$ cat config.mk
export PLATFORM = ihp-sg13g2
export DESIGN_NAME = tag_pool_alloc_flat
export DESIGN_NICKNAME = d
export VERILOG_FILES = /design/src/rtl/tag_pool_pkg.sv /design/src/rtl/tag_pool_alloc_if.sv /design/src/rtl/arbiter_round_robin.sv /design/src/rtl/tag_pool_alloc.sv /design/src/flat_wrapper.sv
export SDC_FILE = /design/constraint.sdc
export NUM_CORES = 1
export LEC_CHECK = 0
export ABC_AREA = 1
export BUFFER_PORTS_ARGS = -buffer_cell sg13g2_buf_4
export CAP_MARGIN = 20
export CELL_PAD_IN_SITES_DETAIL_PLACEMENT = 2
export CELL_PAD_IN_SITES_GLOBAL_PLACEMENT = 2
export CORE_MARGIN = 24
export CORE_UTILIZATION = 43
export CTS_CLUSTER_DIAMETER = 40
export DETAILED_ROUTE_END_ITERATION = 8
export PLACE_DENSITY = 0.9
export SETUP_SLACK_MARGIN = 0.2
export SLEW_MARGIN = 0
export SYNTH_ARGS = -nofsm -noshare
export SYNTH_HDL_FRONTEND = slang
export SYNTH_SLANG_ARGS = --single-unit
export TNS_END_PERCENT = 5
$ cat constraint.sdc
create_clock -name i_clk -period 4.2 [get_ports i_clk]
set_input_delay 1.05 -clock i_clk [delete_from_list [all_inputs] [get_ports i_clk]]
set_output_delay 1.05 -clock i_clk [all_outputs]
set_load 0.1 [all_outputs]
$ cat src/rtl/tag_pool_pkg.sv
// Shared types and sizing helpers for the tag pool allocator.
package tag_pool_pkg;

  typedef enum logic [1:0] {
    FREE_OK,
    FREE_NOT_BUSY,
    FREE_RANGE
  } free_cause_e;

  function automatic int unsigned cnt_width(input int unsigned depth);
    return $clog2(depth + 1);
  endfunction

endpackage

$ cat src/rtl/tag_pool_alloc_if.sv
// Request/grant and free bus between requesters and the tag pool allocator.
interface tag_pool_alloc_if #(
  parameter int unsigned N       = 4,
  parameter int unsigned DEPTH   = 16,
  parameter int unsigned NUM_REQ = 4
);
  import tag_pool_pkg::*;

  localparam int unsigned CW = cnt_width(DEPTH);

  logic [NUM_REQ-1:0] i_req;
  logic [NUM_REQ-1:0] o_gnt;
  logic [N-1:0]       o_gnt_tag;
  logic               i_free_valid;
  logic [N-1:0]       i_free_tag;
  logic               o_free_err;
  logic [CW-1:0]      o_count;
  logic               o_full;
  logic               o_empty;
  logic [DEPTH-1:0]   o_timeout;

  modport master (
    output i_req, i_free_valid, i_free_tag,
    input  o_gnt, o_gnt_tag, o_free_err, o_count, o_full, o_empty, o_timeout
  );

  modport slave (
    input  i_req, i_free_valid, i_free_tag,
    output o_gnt, o_gnt_tag, o_free_err, o_count, o_full, o_empty, o_timeout
  );

endinterface

$ cat src/rtl/arbiter_round_robin.sv
// Round-robin arbiter: combinational one-hot pick, search starts after the last winner.
module arbiter_round_robin #(
  parameter int unsigned CLIENTS = 4
) (
  input  logic               i_clk,
  input  logic               i_rst_n,
  input  logic [CLIENTS-1:0] i_req,
  input  logic               i_advance,
  output logic [CLIENTS-1:0] o_gnt
);

  localparam int unsigned PW = (CLIENTS > 1) ? $clog2(CLIENTS) : 1;

  logic [PW-1:0] ptr_q;
  logic [PW-1:0] win_idx;
  logic [PW-1:0] idx;
  logic [PW:0]   sum;

  always_comb begin
    o_gnt   = '0;
    win_idx = ptr_q;
    idx     = '0;
    sum     = '0;
    for (int unsigned k = 0; k < CLIENTS; k++) begin
      sum = {1'b0, ptr_q} + (PW+1)'(k);
      if (sum >= (PW+1)'(CLIENTS)) sum = sum - (PW+1)'(CLIENTS);
      idx = sum[PW-1:0];
      if (o_gnt == '0 && i_req[idx]) begin
        o_gnt[idx] = 1'b1;
        win_idx    = idx;
      end
    end
  end

  always_ff @(posedge i_clk or negedge i_rst_n) begin
    if (!i_rst_n) begin
      ptr_q <= '0;
    end else if (i_advance && o_gnt != '0) begin
      ptr_q <= (win_idx == PW'(CLIENTS - 1)) ? '0 : win_idx + 1'b1;
    end
  end

endmodule

$ cat src/rtl/tag_pool_alloc.sv
// Tag pool allocator: busy bitmap, round-robin allocation, free checking and per-tag age timeout.
module tag_pool_alloc
  import tag_pool_pkg::*;
#(
  parameter int unsigned N       = 4,
  parameter int unsigned DEPTH   = 16,
  parameter int unsigned NUM_REQ = 4,
  parameter int unsigned TIMEOUT = 255
) (
  input logic             i_clk,
  input logic             i_rst_n,
  tag_pool_alloc_if.slave bus
);

  localparam int unsigned CW = cnt_width(DEPTH);
  localparam int unsigned AW = (TIMEOUT > 0) ? $clog2(TIMEOUT + 1) : 1;

  if (DEPTH > (1 << N)) begin : g_depth_chk
    $error("tag_pool_alloc: DEPTH must not exceed 2**N");
  end

  logic [DEPTH-1:0]   busy_q;
  logic [AW-1:0]      age_q [DEPTH];
  logic [NUM_REQ-1:0] gnt_q;
  logic [N-1:0]       gnt_tag_q;
  logic               free_err_q;
  logic [CW-1:0]      count_q;

  logic [NUM_REQ-1:0] eligible;
  logic [NUM_REQ-1:0] arb_gnt;
  logic               full;
  logic               alloc_go;
  logic [N-1:0]       alloc_tag;
  logic [DEPTH-1:0]   alloc_mask;
  logic [DEPTH-1:0]   free_mask;
  logic               free_hit;
  free_cause_e        free_cause;

  assign full     = (count_q == CW'(DEPTH));
  // Mask this cycle's winner so a still-high request is not granted twice in a row.
  assign eligible = bus.i_req & ~gnt_q;
  assign alloc_go = (arb_gnt != '0) && !full;

  arbiter_round_robin #(.CLIENTS(NUM_REQ)) u_arb (
    .i_clk     (i_clk),
    .i_rst_n   (i_rst_n),
    .i_req     (eligible),
    .i_advance (alloc_go),
    .o_gnt     (arb_gnt)
  );

  always_comb begin
    alloc_tag  = '0;
    alloc_mask = '0;
    for (int unsigned i = DEPTH; i > 0; i--) begin
      if (!busy_q[i-1]) alloc_tag = N'(i - 1);
    end
    for (int unsigned i = 0; i < DEPTH; i++) begin
      alloc_mask[i] = alloc_go && (alloc_tag == N'(i));
    end
  end

  always_comb begin
    free_mask  = '0;
    free_cause = FREE_OK;
    for (int unsigned i = 0; i < DEPTH; i++) begin
      free_mask[i] = (bus.i_free_tag == N'(i));
    end
    // Widened compare keeps DEPTH == 2**N from wrapping to zero.
    if ({1'b0, bus.i_free_tag} >= (N+1)'(DEPTH)) begin
      free_cause = FREE_RANGE;
    end else if ((busy_q & free_mask) == '0) begin
      free_cause = FREE_NOT_BUSY;
    end
    free_hit = bus.i_free_valid && (free_cause == FREE_OK);
  end

  always_ff @(posedge i_clk or negedge i_rst_n) begin
    if (!i_rst_n) begin
      busy_q     <= '0;
      gnt_q      <= '0;
      gnt_tag_q  <= '0;
      free_err_q <= 1'b0;
      count_q    <= '0;
    end else begin
      busy_q     <= (busy_q & ~(free_hit ? free_mask : '0)) | alloc_mask;
      gnt_q      <= alloc_go ? arb_gnt : '0;
      free_err_q <= bus.i_free_valid && (free_cause != FREE_OK);
      if (alloc_go) gnt_tag_q <= alloc_tag;
      case ({alloc_go, free_hit})
        2'b10:   count_q <= count_q + 1'b1;
        2'b01:   count_q <= count_q - 1'b1;
        default: count_q <= count_q;
      endcase
    end
  end

  always_ff @(posedge i_clk or negedge i_rst_n) begin
    if (!i_rst_n) begin
      for (int unsigned i = 0; i < DEPTH; i++) age_q[i] <= '0;
    end else begin
      for (int unsigned i = 0; i < DEPTH; i++) begin
        if (alloc_mask[i]) begin
          age_q[i] <= '0;
        end else if (busy_q[i] && age_q[i] != AW'(TIMEOUT)) begin
          age_q[i] <= age_q[i] + 1'b1;
        end
      end
    end
  end

  always_comb begin
    bus.o_timeout = '0;
    for (int unsigned i = 0; i < DEPTH; i++) begin
      bus.o_timeout[i] = (TIMEOUT != 0) && busy_q[i] && (age_q[i] == AW'(TIMEOUT));
    end
  end

  assign bus.o_gnt      = gnt_q;
  assign bus.o_gnt_tag  = gnt_tag_q;
  assign bus.o_free_err = free_err_q;
  assign bus.o_count    = count_q;
  assign bus.o_full     = full;
  assign bus.o_empty    = (count_q == '0);

endmodule

$ cat src/flat_wrapper.sv
// flat-port wrapper written by rule: the top's interface ports become plain ports
module tag_pool_alloc_flat import tag_pool_pkg::*;
#(
  parameter int unsigned N       = 4,
  parameter int unsigned DEPTH   = 16,
  parameter int unsigned NUM_REQ = 4,
  parameter int unsigned TIMEOUT = 255
)
  (i_clk, i_rst_n, bus_i_req, bus_i_free_valid, bus_i_free_tag, bus_o_gnt, bus_o_gnt_tag, bus_o_free_err, bus_o_count, bus_o_full, bus_o_empty, bus_o_timeout);
  tag_pool_alloc_if #(.N(N), .DEPTH(DEPTH), .NUM_REQ(NUM_REQ)) bus_i ();
  input logic i_clk;
  input logic i_rst_n;
  input wire logic [$bits(bus_i.i_req)-1:0] bus_i_req;
  input wire logic [$bits(bus_i.i_free_valid)-1:0] bus_i_free_valid;
  input wire logic [$bits(bus_i.i_free_tag)-1:0] bus_i_free_tag;
  output wire logic [$bits(bus_i.o_gnt)-1:0] bus_o_gnt;
  output wire logic [$bits(bus_i.o_gnt_tag)-1:0] bus_o_gnt_tag;
  output wire logic [$bits(bus_i.o_free_err)-1:0] bus_o_free_err;
  output wire logic [$bits(bus_i.o_count)-1:0] bus_o_count;
  output wire logic [$bits(bus_i.o_full)-1:0] bus_o_full;
  output wire logic [$bits(bus_i.o_empty)-1:0] bus_o_empty;
  output wire logic [$bits(bus_i.o_timeout)-1:0] bus_o_timeout;
  assign bus_i.i_req = bus_i_req;
  assign bus_i.i_free_valid = bus_i_free_valid;
  assign bus_i.i_free_tag = bus_i_free_tag;
  assign bus_o_gnt = bus_i.o_gnt;
  assign bus_o_gnt_tag = bus_i.o_gnt_tag;
  assign bus_o_free_err = bus_i.o_free_err;
  assign bus_o_count = bus_i.o_count;
  assign bus_o_full = bus_i.o_full;
  assign bus_o_empty = bus_i.o_empty;
  assign bus_o_timeout = bus_i.o_timeout;
  tag_pool_alloc #(.N(N), .DEPTH(DEPTH), .NUM_REQ(NUM_REQ), .TIMEOUT(TIMEOUT)) u_core (.i_clk(i_clk), .i_rst_n(i_rst_n), .bus(bus_i));
endmodule
==> impl_metrics.py, run 1 <==
metrics = {
    "setup_path": {
        "r2r-start": "u_core.u_arb.ptr_q[0]",
        "cp-startpoint": "bus_i_req[1]",
        "worst-endpoint-required_ps": 4460,
        "ff2ff_setup_slack_ps": 1400,
        "endpoint_kind": "flop",
        "crit_top_cell": "nand2_1",
        "crit_arrival_ps": 3250,
        "r2r_cells": 22,
        "start_kind": "input port",
        "slowest_delay_ps": 250,
        "critPathCapture": "u_core.age_q[116]",
        "critPathMaxFanout": 8,
        "path_cells": "buf_4 > nand3_1 > nand3_1 > nand2_2 > nand2b_1 > nor2_1 > a22oi_1 > nand4_1 > nand2_1 > nor2_1 > nand2_1 > nand2_2 > buf_1 > inv_4 > nand2_1 > nor2_2 > inv_1 > and3_1",
        "critPathKind": "in2reg",
        "rr_endpoint": "u_core.age_q[116]",
        "critical_path.slowest_cell": "nand2_1",
    },
    "layout": {
        "area_growth_pct": 14.5,
        "final_common_cell": "nor2_1",
        "antenna_cells": 0,
        "drive_gt1_frac": 0.125,
        "final_cells": 1108,
        "most-common-layout-cells": "169 x nor2_1, 160 x dfrbpq_1, 122 x nand2_1",
        "nets": 1121,
        "stdcell_area_sq_mm": 0.0172,
    },
    "power_and_ir_drop": {
        "intPower_uw": 5060,
        "power.share.clock": 0.218,
        "cellLeakagePower_uw": 1.12,
        "p_sw_uw": 2480,
        "ir_drop_uv": 8110,
        "comb_power_share": 0.324,
        "power.total_uw": 7540,
        "power.density_mw_per_mm2": 439,
        "swShare": 0.329,
        "power_frac_seq": 0.458,
    },
    "sta": {
        "drv_fanout": 1,
        "rsz0062_at_grt": "false",
        "fin_crit_ps": 2990,
        "fin_skew_ps": 6.36,
        "max_freq_mhz": 335,
        "slew_headroom": 0.842,
        "tns_ps": 0,
        "drv_slew": 0,
        "layout_worst_path_cycle_share": 0.712,
        "worstMarginPinSlew_ps": 397,
        "setup_ws_ps": 1210,
        "hold_viol_final": 0,
        "setup_violations": 0,
    },
    "route": {
        "wire_per_inst_um": 28.6,
        "dr.pass1.iters": 4,
        "via_per_inst": 6.33,
        "drc": 0,
        "wl_metal2_um": 18200,
        "ant_nets": 0,
        "first_iter_violations": 240,
        "vias": 7013,
        "drt-total-wl_um": 31700,
        "wl_metal4_um": 429,
        "metal3_length_um": 13000,
    },
    "placement": {
        "place_hpwl_um": 22900,
        "dpl.cell_count": 1059,
        "io_buffers": 42,
        "place_area_sq_mm": 0.0157,
        "dp_slack_ps": 915,
        "place_congestion": 0.484,
    },
    "die": {
        "taps": 0,
        "core_area_sq_mm": 0.0339,
        "initial_core_util": 0.443,
        "num_rows": 48,
        "die_h_um": 235,
        "die_w_um": 235,
        "ioPinCount": 43,
        "die_area_sq_mm": 0.0552,
    },
    "global_route": {
        "grt_overflow": 0,
        "grt_max_degree": 17,
        "grt_pass1_wl_um": 51500,
        "track_usage": 0.0783,
        "grt_pass1_vias": 7732,
        "antenna_found_initial": 0,
    },
    "clock_network": {
        "clockBufferDepth": 3,
        "hold_buffers": 0,
        "clkTransAtPathRegs_ps": 20,
        "numCtsBuffers": 49,
        "cts_setup_buffers": 0,
        "clock_latency_ps": 370,
        "clk_root_buffer_cell": "buf_8",
        "tritoncts": "done",
        "cts_sinks": 160,
        "h-tree-depth": 5,
        "ctsResizeCount": 0,
    },
    "outcome": {
        "violations": "fanout limit",
        "status": "finished with violations",
    },
    "synthesis": {
        "post_synth_instance_area_sq_mm": 0.0150,
        "synthesis.nets": 1012,
        "avgSynthCellArea_sq_um": 15.0,
        "synth_ff_type": "dfrbpq_1",
        "synth_warnings": 1,
        "yosysUniqueCellTypes": 35,
        "postSynthCellCount": 1001,
        "seq_area_frac_synth": 0.522,
        "ys_seq_elements": 160,
    },
    "job": {
        "cap_violations": 0,
    },
    "hold_path": {
        "hp-class": "reg2reg",
    },
}
layer usage:
metal	share of wire	GRT usage	up-vias
Metal1	-	-	3596
Metal2	0.58	0.207	3341
Metal3	0.41	0.116	76
Metal4	0.014	0	0
Metal5	0	0	-
stage by stage:
| stage | hold WS [ps] | utilization |
|---|---|---|
| after floorplan | 266 | - |
| after global placement | 277 | 0.463 |
| after detailed placement | 281 | 0.463 |
| after CTS | 290 | 0.507 |
| after global routing | 306 | 0.507 |
| final | 290 | 0.507 |
Yosys cell counts, types with 2 or more instances:
master	number	area share
buf_1	14	0.0068
a221oi_1	9	0.0087
inv_1	117	0.042
and3_1	3	0.0025
a21oi_2	2	0.0019
nand4_1	10	0.0073
a22oi_1	2	0.0014
nand2_1	122	0.059
nor3_1	65	0.039
inv_2	6	0.0029
and2_1	5	0.0030
or3_1	2	0.0017
xor2_1	5	0.0048
nand2_2	14	0.010
nand2b_1	12	0.0073
nor2_1	169	0.082
o21ai_1	49	0.030
nand3_1	33	0.020
mux2_1	2	0.0024
inv_4	3	0.0022
nor2b_2	3	0.0025
a21oi_1	83	0.050
nor2_2	17	0.012
nor2b_1	33	0.020
nor4_1	13	0.0094
xnor2_1	40	0.039
dfrbpq_1	160	0.52
worst min path at each step:
stage	start	endpoint	slack, ps	cells after the start
floorplan	u_core.age_q[3]	u_core.age_q[3]	270	2
global placement	u_core.age_q[23]	u_core.age_q[23]	280	2
detailed placement	u_core.age_q[49]	u_core.age_q[49]	280	2
CTS	u_core.age_q[51]	u_core.age_q[51]	290	2
global route	u_core.age_q[17]	u_core.age_q[17]	310	2
finish	u_core.age_q[51]	u_core.age_q[51]	290	2
worst max-delay path: cells and delay by family:
kind,cells,cell delay [ps]
and+or+nand+nor,13,1550
buffers and inverters,4,440
AOI/OAI and AO/OA,1,210
logic make-up (layout without fill, tap and decap cells):
| group | count (synthesis) | count (layout) | synth area share |
|---|---|---|---|
| compound gates | 146 | 146 | 0.0927 |
| xor+xnor | 45 | 45 | 0.0435 |
| buf+inv | 144 | 251 | 0.0607 |
| flops | 160 | 160 | 0.522 |
| mux | 2 | 2 | 0.00242 |
| simple gates | 504 | 504 | 0.279 |
sequential cells by signal, indices dropped and copies added (netlist names):
signal	cells
u_core.bus.o_count	5
u_core.age_q	128
u_core.bus.o_gnt_tag	4
u_core.busy_q	16
u_core.bus.o_free_err	1
u_core.u_arb.ptr_q	2
u_core.bus.o_gnt	4
cell type report:
cell class	instances	area, sq um
Inverter	127	731
Clock buffer	49	1500
Fill cell	2157	16700
Timing Repair Buffer	75	851
Multi-Input combinational cell	697	6260
Sequential cell	160	7840
power by group through the flow:
stage | clock, uW | sequential, uW | combinational, uW
6_report | 1640 | 3460 | 2440
5_1_grt | 1730 | 3520 | 2740
4_1_cts | 1660 | 3460 | 2470
3_5_place_dp | 0 | 3460 | 2400
3_3_place_gp | 0 | 3430 | 2300
2_1_floorplan | 0 | 3530 | 1670
Power figures use the tool's default switching activity.
==> inputs of run 2 (changes only) <==
--- a/config.mk
+++ b/config.mk
@@ -11,10 +11,10 @@
 export CELL_PAD_IN_SITES_DETAIL_PLACEMENT = 2
 export CELL_PAD_IN_SITES_GLOBAL_PLACEMENT = 2
 export CORE_MARGIN = 24
-export CORE_UTILIZATION = 43
+export CORE_UTILIZATION = 40
 export CTS_CLUSTER_DIAMETER = 40
 export DETAILED_ROUTE_END_ITERATION = 8
-export PLACE_DENSITY = 0.9
+export PLACE_DENSITY = 0.84
 export SETUP_SLACK_MARGIN = 0.2
 export SLEW_MARGIN = 0
 export SYNTH_ARGS = -nofsm -noshare
==> constraint.sdc (replaced) <==
create_clock -name i_clk -period 3 [get_ports i_clk]
set_input_delay 0.75 -clock i_clk [delete_from_list [all_inputs] [get_ports i_clk]]
set_output_delay 0.75 -clock i_clk [all_outputs]
set_load 0.1 [all_outputs]
==> run 2 against run 1 <==
The run still ends with fanout limit unresolved; first-iteration DRC count is 19% higher; highest routed layer unchanged; critical path depth grew 4; total power is 39% higher; sequential share of layout area hardly changed; setup slack got worse by 670 ps; largest power group unchanged; cell area about the same; sequential power rose by 40%; register-to-register slack worse by 860 ps.
==> impl_metrics.py, run 2 (synthesis gave the netlist of run 1 again) <==
metrics = {
    "layout": {
        "antenna_cells": 0,
        "nets": 1122,
        "stdcell_area_sq_mm": 0.0172,
        "area_growth_pct": 14.6,
        "final_common_cell": "nor2_1",
        "most-common-layout-cells": "169 x nor2_1, 160 x dfrbpq_1, 122 x nand2_1",
        "top_register": "u_core.age_q",
        "drive_gt1_frac": 0.127,
        "final_cells": 1109,
        "seq_area_sq_mm": 0.00784,
        "n_fill_cell": 2375,
        "largest_reg_flops": 128,
        "multi_input_area_sq_mm": 0.00626,
    },
    "sta": {
        "fin_crit_ps": 2460,
        "drv_fanout": 1,
        "rsz0062_at_grt": "false",
        "layout_worst_path_cycle_share": 0.820,
        "worstMarginPinSlew_ps": 360,
        "slew_headroom": 0.856,
        "tns_ps": 0,
        "drv_slew": 0,
        "fin_skew_ps": 4.51,
        "whs_ps": 289,
        "max_freq_mhz": 406,
        "setup_violations": 0,
        "hold_viol_final": 0,
    },
    "die": {
        "die_h_um": 242,
        "core_area_sq_mm": 0.0366,
        "initial_core_util": 0.411,
        "ioPinCount": 43,
        "die_w_um": 242,
        "num_rows": 50,
        "taps": 0,
        "die_area_sq_mm": 0.0584,
    },
    "clock_network": {
        "cts_setup_buffers": 0,
        "cts_sinks": 160,
        "clock_latency_ps": 370,
        "clockBufferDepth": 3,
        "tritoncts": "done",
        "clkTransAtPathRegs_ps": 30,
        "numCtsBuffers": 49,
        "clk_root_buffer_cell": "buf_8",
        "h-tree-depth": 5,
    },
    "power_and_ir_drop": {
        "ir_drop_uv": 12200,
        "cellLeakagePower_uw": 1.29,
        "power.density_mw_per_mm2": 608,
    },
    "setup_path": {
        "crit_arrival_ps": 2710,
        "worst-endpoint-required_ps": 3250,
        "start_kind": "flop",
        "endpoint_kind": "flop",
        "slowest_delay_ps": 240,
        "worst-path-buf-inv": 6,
        "critPathKind": "reg2reg",
        "path_cells": "inv_8 > buf_1 > nand3_1 > nand3_1 > nand2_2 > nand2b_1 > nor2_1 > inv_2 > nor2_1 > a21oi_2 > nand4_1 > nand2_1 > nor2_1 > nand2_1 > nand2_2 > buf_1 > nor3_2 > inv_2 > nor2_2 > inv_2 > nand2_1 > o21ai_1",
        "cpLargestDelayFamily": "simple AND/OR/NAND/NOR gates",
        "critical_path.slowest_cell": "dfrbpq_1",
        "critPathMaxFanout": 7,
    },
    "route": {
        "wire_per_inst_um": 26.9,
        "dr.pass1.iters": 4,
        "drc": 0,
        "via_per_inst": 6.11,
        "ant_nets": 0,
        "vias": 6773,
        "drt-total-wl_um": 29900,
        "first_iter_violations": 286,
    },
    "placement": {
        "place_congestion": 0.479,
        "dpl.cell_count": 1060,
        "place_area_sq_mm": 0.0157,
        "place_hpwl_um": 22700,
        "io_buffers": 42,
    },
    "job": {
        "cap_violations": 0,
    },
    "global_route": {
        "grt_pass1_wl_um": 48700,
        "grt_pass1_vias": 7598,
        "grt_overflow": 0,
        "track_usage": 0.0695,
        "antenna_found_initial": 0,
        "grt_max_degree": 17,
    },
    "outcome": {
        "status": "finished with violations",
        "violations": "fanout limit",
    },
    "hold_path": {
        "hp-class": "reg2reg",
    },
}
-- run 2: cell types whose count changed in the layout (fill, tap and decap cells not counted) --
| cell | previous run | this run |
|---|---|---|
| buf_1 | 32 | 31 |
| buf_2 | 1 | 3 |
-- run 2: timing repair --
action                                  4_1_cts  5_1_grt
hold buffers                                  0        0
resized for setup                             0        1
endpoints found under the setup margin        0        4
-- run 2: worst reg2reg max path: cells and delay by family, from the launching register on --
kind | cells | stage delay [ps]
AOI/OAI and AO/OA | 2 | 200
buffers and inverters | 6 | 580
DFF | 1 | 240
and+or+nand+nor | 14 | 1320
-- run 2: through the flow --
step	setup WS, ps	util	power, uW
CTS	454	0.470	10600
global placement	301	0.429	8040
detailed placement	168	0.429	8200
global route	225	0.470	11100
finish	539	0.470	10500
floorplan	393	-	7280
-- run 2: final timing paths --
| path | from | endpoint | slack [ps] | depth (start not counted) |
|---|---|---|---|---|
| min in group asynchronous | i_rst_n | u_core.bus.o_gnt[3] | 610 | 1 |
| setup / recovery | u_core.u_arb.ptr_q[0] | u_core.age_q[86] | 540 | 22 |
| setup reg to reg | u_core.u_arb.ptr_q[0] | u_core.age_q[86] | 540 | 22 |
| hold reg to reg | u_core.age_q[43] | u_core.age_q[43] | 290 | 2 |
| max in group asynchronous | i_rst_n | u_core.age_q[93] | 1670 | 4 |
| hold / removal | u_core.age_q[43] | u_core.age_q[43] | 290 | 2 |
-- run 2: final cells by class --
type,instances,area share
clock buffer,49,0.0875
inverter,127,0.0425
multi-input combinational,697,0.364
sequential,160,0.456
timing repair buffer,76,0.0501
-- run 2: per-layer routing --
layer | routed length [um] | GRT usage | vias up
Metal3 | 12200 | 0.103 | 35
Metal2 | 17300 | 0.183 | 3133
Metal5 | 0 | 0 | -
Metal1 | - | - | 3605
Metal4 | 339 | 0 | 0
-- run 2: power breakdown --
group,internal [uW],total (uW),switching (uW)
combinational,1150,3330,2180
clock,1580,2290,713
sequential,4350,4830,476
==> inputs of run 3 (changes only) <==
==> constraint.sdc (replaced) <==
create_clock -name i_clk -period 2.3 [get_ports i_clk]
set_input_delay 0.575 -clock i_clk [delete_from_list [all_inputs] [get_ports i_clk]]
set_output_delay 0.575 -clock i_clk [all_outputs]
set_load 0.1 [all_outputs]
==> run 3 against run 2 <==
First-iteration DRC count increased by 35%; the run ends with fanout limit, setup timing unresolved; total power increased by 42%; wire length is 22% higher.
==> impl_metrics.py, run 3 (synthesis gave the netlist of run 1 again) <==
metrics = {
    "placement": {
        "place_hpwl_um": 23900,
        "dpl.cell_count": 1114,
        "place_area_sq_mm": 0.0162,
        "place_congestion": 0.483,
        "dp_slack_ps": -190,
        "io_buffers": 42,
    },
    "route": {
        "wl_metal4_um": 720,
        "wire_per_inst_um": 30.2,
        "drc": 0,
        "ant_nets": 0,
        "first_iter_violations": 387,
        "wl_metal2_um": 21400,
        "metal3_length_um": 14200,
        "via_per_inst": 6.23,
        "vias": 7496,
        "drt-total-wl_um": 36400,
        "dr.pass1.iters": 4,
    },
    "die": {
        "die_h_um": 242,
        "ioPinCount": 43,
        "die_area_sq_mm": 0.0584,
        "core_area_sq_mm": 0.0366,
        "initial_core_util": 0.411,
        "num_rows": 50,
        "die_w_um": 242,
        "taps": 0,
    },
    "sta": {
        "fin_crit_ps": 2550,
        "drv_slew": 0,
        "setup_ws_ps": -252,
        "layout_worst_path_cycle_share": 1.11,
        "slew_headroom": 0.847,
        "tns_ps": -10250,
        "worstMarginPinSlew_ps": 384,
        "setup_violations": 145,
        "rsz0062_at_grt": "true",
        "drv_fanout": 1,
        "hold_viol_final": 0,
        "max_freq_mhz": 392,
        "fin_skew_ps": 7.61,
    },
    "clock_network": {
        "clkTransAtPathRegs_ps": 30,
        "hold_buffers": 0,
        "clk_root_buffer_cell": "buf_8",
        "cts_sinks": 160,
        "clockBufferDepth": 3,
        "numCtsBuffers": 49,
        "h-tree-depth": 5,
        "tritoncts": "done",
        "clock_latency_ps": 370,
    },
    "power_and_ir_drop": {
        "power.density_mw_per_mm2": 812,
        "ir_drop_uv": 16800,
        "cellLeakagePower_uw": 1.24,
    },
    "layout": {
        "largest_reg_flops": 128,
        "drive_gt1_frac": 0.172,
        "utilization": 0.501,
        "antenna_cells": 0,
        "most-common-layout-cells": "157 x dfrbpq_1, 156 x nor2_1, 116 x inv_1",
        "stdcell_area_sq_mm": 0.0183,
        "area_growth_pct": 22.1,
        "final_common_cell": "dfrbpq_1",
        "nets": 1216,
        "top_register": "u_core.age_q",
        "final_cells": 1204,
        "n_fill_cell": 2314,
    },
    "setup_path": {
        "cpLargestDelayFamily": "buffers and inverters",
        "endpoint_kind": "flop",
        "slowest_delay_ps": 250,
        "critical_path.slowest_cell": "dfrbpq_2",
        "crit_top_cell": "buf_1",
        "critPathMaxFanout": 7,
        "worst-endpoint-required_ps": 2530,
        "start_kind": "flop",
        "crit_arrival_ps": 2790,
        "worst-path-buf-inv": 15,
        "critPathKind": "reg2reg",
    },
    "global_route": {
        "antenna_found_initial": 0,
        "grt_max_degree": 17,
        "track_usage": 0.0786,
        "grt_pass1_wl_um": 54600,
        "grt_overflow": 0,
        "grt_pass1_vias": 8124,
    },
    "outcome": {
        "status": "finished with violations",
        "violations": "fanout limit, setup timing",
    },
    "hold_path": {
        "hp-class": "reg2reg",
    },
    "job": {
        "cap_violations": 0,
    },
}
## run 3: area by class of cell
type | count | area, sq um | share of cell area
flip-flops and latches | 160 | 7840 | 0.428
multi-input cells | 697 | 6430 | 0.351
repair buffers | 170 | 1800 | 0.0982
clock buffers | 50 | 1510 | 0.0825
inverters | 127 | 740 | 0.0404
## run 3: where the power goes
part	total (uW)	switching [uW]	internal, uW
logic	5530	3480	2040
registers	6350	664	5680
clock network	3010	943	2070
## run 3: worst paths after layout
kind,from,end,slack (ps),cells after the start
max,u_core.u_arb.ptr_q[0],u_core.u_arb.ptr_q[1],-250,26
max in group asynchronous,i_rst_n,u_core.age_q[24],1280,4
max reg2reg,u_core.u_arb.ptr_q[0],u_core.u_arb.ptr_q[1],-250,26
min,u_core.age_q[57],u_core.age_q[57],290,2
min reg2reg,u_core.age_q[57],u_core.age_q[57],290,2
min in group asynchronous,i_rst_n,u_core.age_q[55],560,2
## run 3: worst min-delay path: cells and delay by family (launching register included)
| kind | cells | cell delay [ps] |
|---|---|---|
| flops | 1 | 170 |
| simple gates | 1 | 40 |
| compound gates | 1 | 40 |
## run 3: stage by stage
stage / hold WS [ps] / power (uW)
CTS: 290 / 14400
global placement: 277 / 10900
floorplan: 266 / 9500
finish: 288 / 14900
global route: 304 / 15700
detailed placement: 283 / 11200
## run 3: what timing repair did
item,4_1_cts,5_1_grt
endpoints found under the hold margin,0,0
endpoints found under the setup margin,152,165
gates resized for setup,19,40
pin swaps,12,26
setup buffers,21,19
## run 3: routing by layer
layer   vias up  global-route usage  share of wire
Metal3       85               0.114           0.39
Metal1     3792                   -              -
Metal5        -                   0        0.00088
Metal4        4                   0          0.020
Metal2     3615               0.211           0.59
